### src/rtl/barrett_reduce_pipe.sv
// Pipelined, stallable Barrett reducer: dout = din mod Q, with a
// valid/ready stream and a tag that travels alongside each value.
//
// Ports:
//   clk, rst          rising-edge clock, synchronous active-high reset
//   in_valid/in_ready upstream handshake for din/in_tag
//   din, in_tag       value to reduce and its sideband tag
//   out_valid/out_ready downstream handshake for dout/out_tag
//   dout, out_tag     fully reduced result in [0, Q-1] and its tag
module barrett_reduce_pipe #(
  parameter int unsigned Q     = 829,
  parameter int unsigned QW    = 10,
  parameter int unsigned DIN_W = 2*QW-1,
  parameter int unsigned TAG_W = 4
) (
  input  logic             clk,
  input  logic             rst,
  input  logic             in_valid,
  output logic             in_ready,
  input  logic [DIN_W-1:0] din,
  input  logic [TAG_W-1:0] in_tag,
  output logic             out_valid,
  input  logic             out_ready,
  output logic [QW-1:0]    dout,
  output logic [TAG_W-1:0] out_tag
);

  localparam int unsigned PW = 2*QW+2;
  localparam int unsigned RW = QW+2;

  localparam longint unsigned MU_L =
    (64'd1 << (2*QW)) / 64'(Q);
  localparam logic [QW:0]    MU  = MU_L[QW:0];
  localparam logic [PW-1:0]  Q_P = PW'(Q);
  localparam logic [RW-1:0]  Q1R = RW'(Q);
  localparam logic [RW-1:0]  Q2R = RW'(2*Q);

  logic adv;

  logic             s1_v;
  logic [DIN_W-1:0] s1_a;
  logic [QW:0]      s1_q1;
  logic [TAG_W-1:0] s1_tag;

  logic             s2_v;
  logic [DIN_W-1:0] s2_a;
  logic [RW-1:0]    s2_t;
  logic [TAG_W-1:0] s2_tag;

  logic [PW-1:0] prod;
  logic [RW-1:0] t_nxt;
  logic [PW-1:0] tq;
  logic [PW-1:0] diff;
  logic [RW-1:0] r;
  logic [RW-1:0] red_w;
  logic [QW-1:0] red;

  // Whole pipeline moves as one unit; a held output freezes it.
  assign adv      = !out_valid || out_ready;
  assign in_ready = adv;

  // Quotient estimate: t = ((din >> QW) * MU) >> QW, full width.
  assign prod  = PW'(s1_q1) * PW'(MU);
  assign t_nxt = prod[PW-1:QW];

  // Remainder estimate lands in [0, 3Q-1], so the low RW bits
  // of the full-width difference are exact.
  assign tq   = PW'(s2_t) * Q_P;
  assign diff = PW'(s2_a) - tq;
  assign r    = diff[RW-1:0];

  always_comb begin
    red_w = r;
    if (r >= Q2R) begin
      red_w = r - Q2R;
    end else if (r >= Q1R) begin
      red_w = r - Q1R;
    end
  end

  assign red = red_w[QW-1:0];

  logic unused_bits;
  assign unused_bits = ^{prod[QW-1:0],
                         diff[PW-1:RW],
                         red_w[RW-1:QW]};

  always_ff @(posedge clk) begin
    if (rst) begin
      s1_v      <= 1'b0;
      s1_a      <= '0;
      s1_q1     <= '0;
      s1_tag    <= '0;
      s2_v      <= 1'b0;
      s2_a      <= '0;
      s2_t      <= '0;
      s2_tag    <= '0;
      out_valid <= 1'b0;
      dout      <= '0;
      out_tag   <= '0;
    end else if (adv) begin
      s1_v <= in_valid;
      if (in_valid) begin
        s1_a   <= din;
        s1_q1  <= (QW+1)'(din >> QW);
        s1_tag <= in_tag;
      end
      s2_v <= s1_v;
      if (s1_v) begin
        s2_a   <= s1_a;
        s2_t   <= t_nxt;
        s2_tag <= s1_tag;
      end
      out_valid <= s2_v;
      if (s2_v) begin
        dout    <= red;
        out_tag <= s2_tag;
      end
    end
  end

endmodule
### config.mk
export PLATFORM = ihp-sg13g2
export DESIGN_NAME = barrett_reduce_pipe
export DESIGN_NICKNAME = d
export VERILOG_FILES = /design/src/rtl/barrett_reduce_pipe.sv
export SDC_FILE = /design/constraint.sdc
export NUM_CORES = 1
export LEC_CHECK = 0
export BUFFER_PORTS_ARGS = -buffer_cell sg13g2_buf_2
export CORE_ASPECT_RATIO = 0.5
export CORE_MARGIN = 35
export CORE_UTILIZATION = 64
export CTS_CLUSTER_DIAMETER = 100
export DETAILED_ROUTE_END_ITERATION = 8
export PLACE_DENSITY = 0.83
export SETUP_SLACK_MARGIN = 0.02
export SYNTH_ARGS = -nofsm -noshare
export SYNTH_HDL_FRONTEND = slang
export SYNTH_SLANG_ARGS = --single-unit
export TNS_END_PERCENT = 20
### constraint.sdc
create_clock -name clk -period 3.79 [get_ports clk]
set_input_delay 0.379 -clock clk [delete_from_list [all_inputs] [get_ports clk]]
set_output_delay 0.379 -clock clk [all_outputs]
set_load 0.01 [all_outputs]
==> out/qor.yml, run 1 <==
status: "complete, but fails checks"
failed_checks: "fanout limit"
syn2layout_area_growth_pct: 11.6
postRouteAntennaNets: 0
drv_slew: 0
grt_pass1_vias: 7491
end_kind: "register"
drt_wl_total_mm: 28.7
ys_ff_latch: 66
dr.pass1.iters: 5
grt.total_usage_pct: 7.87
fmax_mhz: 284
antenna_found_initial: 0
tns_ns: 0
clockRootBuffer: "buf_8"
hold_class: "primary input to register"
synth_top_area_share_pct: 24.3
gp_congestion: 0.521
synth_xor_xnor_area_share_pct: 14.2
clk_pin_slew_ns: 0.03
cp.arrival_ns: 3.68
finClkSkew_ns: 0.00863
grt_overflow: 0
leakagePower_nw: 401
coreArea_um2: 20000
drive_gt1_share_pct: 5.41
dp_hpwl_mm: 23.0
dr_total_vias: 7926
cts_tree: "built"
taps: 0
crit_type: "register to register"
hold_viol_final: 0
fp.dieArea_um2: 47100
nFillCells: 952
drv_fanout: 1
num_antenna_cells: 0
clk_latency_ns: 0.29
synth_warnings: 1
netlist_area_um2: 13300
seq_area_frac_synth_pct: 24.3
clockBufferDepth: 2
wl_per_cell_um: 23.2
grt_pass1_wl_mm: 45.7
yosysTopAreaCell: "dfrbpq_1"
synth_compound_area_share_pct: 21.6
worstSetupStartpointType: "register"
cts_inserted_buffers: 17
port_buffers: 42
worst-path-max-fanout: 8
tightest_slew_ns: 0.449
htree_levels: 4
postSynthAreaPerCell_um2: 12.1
cts_hold_buf: 0
synth_ff_type: "dfrbpq_1"
slew_headroom_pct: 82.1
drc: 0
final_nets: 1253
viasPerCell: 6.40
synth_cell_types: 36
grt_start_max_net_pins: 17
synth.area.mux_share_pct: 2.34
hold_ws_ns: 0.212
synth_area_leaders: "dfrbpq_1 24%, nand2_1 11%, xnor2_1 10%"
rsz0062_at_grt: "false"
powerDensity_nw_per_um2: 281
clkSinkCount: 66
finalCriticalPeriod_ns: 3.52
drt_iter0_markers: 575
rows: 26
final_cell_mix: "193 x nand2_1, 116 x a21oi_1, 97 x buf_1"
layout_commonest_cell: "nand2_1"
setup_viol: 0
die_y_um: 172
synthCells: 1096
required_ns: 3.95
initial_core_util_pct: 66.4
die_w_um: 274
synthSimpleGateAreaFrac_pct: 29.1
ios: 43
min_period_over_period_pct: 92.8
drv_cap: 0
synth_comb_area_leader: "simple AND/OR/NAND/NOR gates"
ir_worst_vdd_v: 0.00632
## final timing paths
| check | startpoint | endpoint | slack (ns) | depth (start not counted) |
|---|---|---|---|---|
| max | s2_t[1] | dout[5] | 0.27 | 21 |
| min | rst | out_tag[0] | 0.21 | 2 |
| max reg2reg | s2_t[1] | dout[5] | 0.27 | 21 |
| min reg2reg | out_tag[0] | out_tag[0] | 0.29 | 2 |
## logic make-up after synthesis
family | after synthesis
and+or+nand+nor | 464
AOI/OAI and AO/OA | 281
buffers and inverters | 138
xor gates and xnor gates | 130
DFF | 66
muxes | 16
other | 1
## area by class of cell
cell class | count | area [um^2] | area share, %
multi-input cells | 891 | 8940 | 60.3
flip-flops and latches | 66 | 3230 | 21.8
repair buffers | 142 | 1120 | 7.54
clock buffers | 17 | 749 | 5.05
tie cells | 66 | 479 | 3.23
inverters | 42 | 232 | 1.57
clock inverters | 14 | 76.2 | 0.514
## power breakdown
part	switching [mW]	internal (mW)
sequential	0.0300	1.02
clock	0.269	0.641
combinational	1.26	0.941
## Yosys cell counts (21+ instances only)
master and instances:
a21oi_1 116, a221oi_1 41, and2_1 22, buf_1 64
buf_2 21, dfrbpq_1 66, inv_1 40, nand2_1 193
nand2b_1 24, nand3_1 23, nor2_1 81, nor2b_1 31
nor3_1 28, o21ai_1 86, xnor2_1 93, xor2_1 37
## per-stage QoR
stage,worst slack [ns],total power [mW],cells,area [um^2],util [%]
floorplan,0.707,2.88,1161,13800,-
detailed placement,0.107,3.13,1201,14000,69.7
global route,0.0238,4.43,1238,14800,74.1
global placement,0.378,3.06,1201,14000,69.7
finish,0.272,4.16,1238,14800,74.1
CTS,0.104,4.06,1232,14800,73.9
## flip-flops by register name (all words and copies together) (netlist names)
signal	flops
s2_a	12
s2_v	1
s1_tag	4
s1_q1	8
s1_a	11
out_tag	4
s2_t	10
s2_tag	4
out_valid	1
s1_v	1
dout	10
## per-layer routing
layer   global-route usage, %  up-vias  wire, um
Metal5                      0        -        64
Metal3                   12.3      371     12400
Metal4                 0.0649        8      1640
Metal2                   20.0     3580     14600
Metal1                      -     3967         -
## worst max-delay path, stage by stage, from the launching register on
cell and delay [ns]:
dfrbpq_1 0.26, buf_2 0.16, buf_1 0.18, nand2b_1 0.14, mux2_1 0.13, a22oi_1 0.08
a221oi_1 0.28, o21ai_1 0.14, a221oi_1 0.25, nand4_1 0.16, a221oi_1 0.25, inv_2 0.13
a221oi_1 0.21, or3_1 0.18, nand3_1 0.18, buf_1 0.13, a221oi_1 0.17, o21ai_1 0.07
nand3_1 0.06, xnor2_1 0.09, nand2_1 0.06, a21oi_1 0.08
## what timing repair did
item / 4_1_cts / 5_1_grt
hold endpoints to repair: 0 / 0
gates resized for setup: 0 / 0
setup buffers: 0 / 6
endpoints found under the setup margin: 0 / 8
Note: power is estimated with default switching activity, not from simulation.
==> inputs of run 2 (changes only) <==
GPL_TIMING_DRIVEN = 0   (was default)
==> out/qor.yml, run 2 (synthesis gave the netlist of run 1 again) <==
dr_total_vias: 8737
viasPerCell: 6.46
taps: 0
drive_gt1_share_pct: 10.2
postRouteAntennaNets: 0
hold_viol_final: 0
hold_ws_ns: 0.255
nFillCells: 841
slew_headroom_pct: 86.6
die_y_um: 172
final_cell_mix: "189 x nand2_1, 158 x buf_1, 112 x a21oi_1"
cts_inserted_buffers: 17
regMostFlops: "s2_a"
hold_class: "primary input to register"
clk_pin_slew_ns: 0.03
final_nets: 1368
drt_wl_total_mm: 34.7
drt_iter0_markers: 791
worstSetupStartpointType: "register"
min_period_over_period_pct: 95.4
required_ns: 3.95
rows: 26
layout.cells.non_filler: 1353
crit_type: "register to register"
num_antenna_cells: 0
syn2layout_area_growth_pct: 20.6
reg_top3: "s2_a x12, s1_a x11"
dr.pass1.iters: 5
finalCriticalPeriod_ns: 3.61
cp.arrival_ns: 3.77
cts_tree: "built"
htree_levels: 4
tns_ns: 0
port_buffers: 41
end_kind: "register"
drv_cap: 0
regArea_um2: 3240
slowest_delay_ns: 0.20
grt_overflow: 0
clockBufferDepth: 2
cts_hold_buf: 0
worst-path-max-fanout: 8
leakagePower_nw: 355
failed_checks: "fanout limit"
status: "complete, but fails checks"
powerDensity_nw_per_um2: 290
drv_slew: 0
path_buf_inv: 10
antenna_found_initial: 0
multiInputGateArea_um2: 9010
dp.cells: 1271
finClkSkew_ns: 0.0132
grt_pass1_vias: 7912
ir_worst_vdd_v: 0.00898
setup_viol: 0
drc: 0
clockRootBuffer: "buf_8"
dp_hpwl_mm: 26.9
worst_path_most_repeated_cell: "buf_4"
grt.total_usage_pct: 9.19
largest_reg_flops: 12
tightest_slew_ns: 0.337
die_w_um: 274
wl_per_cell_um: 25.7
layout_commonest_cell: "nand2_1"
grt_start_max_net_pins: 17
clk_latency_ns: 0.30
initial_core_util_pct: 66.4
crit_slowest_cell: "dfrbpq_2"
fmax_mhz: 277
drv_fanout: 1
ios: 43
grt_pass1_wl_mm: 52.0
fp.dieArea_um2: 47100
clkSinkCount: 66
coreArea_um2: 20000
crit_family: "buffers and inverters"
gp_congestion: 0.476
run 2: per-stage QoR:
stage | setup WS (ns) | power (mW) | cell area, um^2 | utilization, %
floorplan | 0.707 | 2.88 | 13800 | -
global placement | 0.277 | 3.29 | 14100 | 70.6
detailed placement | -0.268 | 3.42 | 14600 | 73.1
CTS | 0.0126 | 4.41 | 15500 | 77.6
global route | -0.0396 | 4.90 | 16000 | 80.1
finish | 0.176 | 4.64 | 16000 | 80.1
run 2: what timing repair did:
item                       in CTS  in global routing
setup buffers                   7                 44
setup endpoints to repair      10                 10
gates resized for setup         8                 41
pin swaps                       6                 33
run 2: worst reg2reg max path, delay by kind of cell, from the launching register on:
| family | cells | stage delay, ns |
|---|---|---|
| compound gates | 9 | 0.99 |
| xor+xnor | 2 | 0.33 |
| buf+inv | 10 | 1.04 |
| flops | 1 | 0.20 |
| mux | 1 | 0.13 |
| simple gates | 6 | 0.79 |
run 2: metal layers:
layer / track usage (%) / part of all wire, % / routed length, um
Metal2: 23.5 / 48 / 16700
Metal5: 0 / 0.70 / 243
Metal4: 0.399 / 8.7 / 3030
Metal3: 14.0 / 42 / 14700
run 2: area by class of cell:
| cell class | count | area share, % |
|---|---|---|
| repair buffers | 161 | 8.42 |
| multi-input cells | 891 | 56.3 |
| inverters | 42 | 1.48 |
| plain buffers | 96 | 5.47 |
| clock inverters | 14 | 0.476 |
| tie cells | 66 | 2.99 |
| flip-flops and latches | 66 | 20.2 |
| clock buffers | 17 | 4.68 |
run 2: report_power, final:
part	switching (mW)	internal [mW]
Clock	0.283	0.642
Sequential	0.0179	1.02
Combinational	1.47	1.21
Total	1.77	2.87
run 2: final timing paths:
kind,from,endpoint,slack [ns],cells past startpoint
worst max-delay path,s2_t[2],dout[2],0.18,28
worst min-delay path,din[13],s1_q1[3],0.25,3
worst max register to register,s2_t[2],dout[2],0.18,28
worst min register to register,dout[5],dout[5],0.29,2
==> inputs of run 3 (changes only) <==
CELL_PAD_IN_SITES_DETAIL_PLACEMENT = 1   (was default)
CELL_PAD_IN_SITES_GLOBAL_PLACEMENT = 2   (was default)
CORE_UTILIZATION = 39   (was 64)
PLACE_DENSITY = default   (was 0.83)
PLACE_DENSITY_LB_ADDON = 0.1   (was default)
==> out/qor.yml, run 3 (synthesis gave the netlist of run 1 again) <==
status: "complete, but fails checks"
failed_checks: "fanout limit"
hold_class: "primary input to register"
leakagePower_nw: 972
cts_tree: "built"
drt_iter0_markers: 490
cts_inserted_buffers: 17
dp.cells: 1271
hold_viol_final: 0
tns_ns: 0
ir_worst_vdd_v: 0.0130
clockRootBuffer: "buf_8"
reg_top3: "s2_a x12, s1_a x11"
cp.arrival_ns: 3.75
wl_metal3_mm: 17.9
grt_pass1_vias: 8386
antenna_found_initial: 0
cts_hold_buf: 0
finClkSkew_ns: 0.00963
largest_reg_flops: 12
clk_pin_slew_ns: 0.03
coreArea_um2: 32500
maxUsedRoutingLayer: "Metal4"
clockBufferDepth: 2
drt_wl_total_mm: 38.4
worstSetupStartpointType: "register"
postRouteAntennaNets: 0
layout_commonest_cell: "nand2_1"
drv_cap: 0
grt_start_max_net_pins: 17
wirelength_metal2_mm: 19.5
required_ns: 3.96
fin_area_um2: 16000
layout.cells.non_filler: 1349
powerDensity_nw_per_um2: 289
slew_headroom_pct: 86.0
drv_fanout: 1
clkSinkCount: 66
dr_wl_metal4_um: 955
setup_viol: 0
drc: 0
crit_type: "register to register"
die_w_um: 331
grt_pass1_wl_mm: 57.9
dr.pass1.iters: 5
gp_congestion: 0.472
crit_slowest_cell: "a221oi_1"
port_buffers: 41
drive_gt1_share_pct: 10.6
die_y_um: 201
wl_per_cell_um: 28.5
finalCoreUtilization_pct: 49.4
fp.dieArea_um2: 66400
final_cell_mix: "189 x nand2_1, 150 x buf_1, 111 x a21oi_1"
rows: 33
hold_ws_ns: 0.248
grt_overflow: 0
tightest_slew_ns: 0.352
ios: 43
worst-path-max-fanout: 8
placed_area_um2: 14600
viasPerCell: 6.05
syn2layout_area_growth_pct: 20.8
num_antenna_cells: 0
finalCriticalPeriod_ns: 3.57
fmax_mhz: 280
dp_hpwl_mm: 31.5
dr_total_vias: 8164
taps: 0
regMostFlops: "s2_a"
grt.total_usage_pct: 7.46
drv_slew: 0
end_kind: "register"
worst_path_most_repeated_cell: "buf_2"
min_period_over_period_pct: 94.3
final_nets: 1364
initial_core_util_pct: 40.9
slowest_delay_ns: 0.26
htree_levels: 4
clk_latency_ns: 0.30
==> run 3: what timing repair did <==
action | 4_1_cts | 5_1_grt
pin swaps | 11 | 38
gates resized for setup | 12 | 42
setup endpoints to repair | 10 | 10
setup buffers | 13 | 34
==> run 3: layer usage <==
metal | vias to the layer above | track usage [%]
Metal3 | 168 | 12.9
Metal5 | - | 0
Metal2 | 3798 | 17.4
Metal4 | 0 | 0.0387
Metal1 | 4198 | -
==> run 3: final timing paths <==
check / slack [ns] / depth (start not counted) / to / startpoint
hold reg to reg: 0.29 / 2 / s2_a[2] / s1_a[2]
hold / removal: 0.25 / 3 / s1_a[1] / din[1]
setup reg to reg: 0.22 / 25 / dout[2] / s2_t[4]
setup / recovery: 0.22 / 25 / dout[2] / s2_t[4]
==> run 3: metrics by stage <==
step	worst slack [ns]	power, mW
4_1_cts	-0.0229	4.52
3_3_place_gp	0.165	3.38
2_1_floorplan	0.707	2.88
6_report	0.217	4.64
5_1_grt	-0.0733	4.95
3_5_place_dp	-0.451	3.49
==> run 3: worst max-delay path: cells and delay by family (launching register included) <==
kind | cells | cell delay, ns
XOR/XNOR | 2 | 0.34
buffers and inverters | 10 | 1.14
AND/OR/NAND/NOR | 5 | 0.68
multiplexers | 1 | 0.14
AO/OA/AOI/OAI | 7 | 0.93
flip-flops | 1 | 0.20
==> run 3: final cells by class <==
class | instances | area (um^2)
Timing Repair Buffer | 157 | 1340
Inverter | 42 | 238
Clock buffer | 17 | 749
Fill cell | 2442 | 16500
Tie cell | 66 | 479
Sequential cell | 66 | 3240
Multi-Input combinational cell | 891 | 9020
Clock inverter | 14 | 76.2
Buffer | 96 | 907
==> run 3: where the power goes <==
group / switching (mW) / internal (mW)
sequential: 0.0177 / 1.02
clock: 0.284 / 0.643
combinational: 1.46 / 1.22
total: 1.76 / 2.88
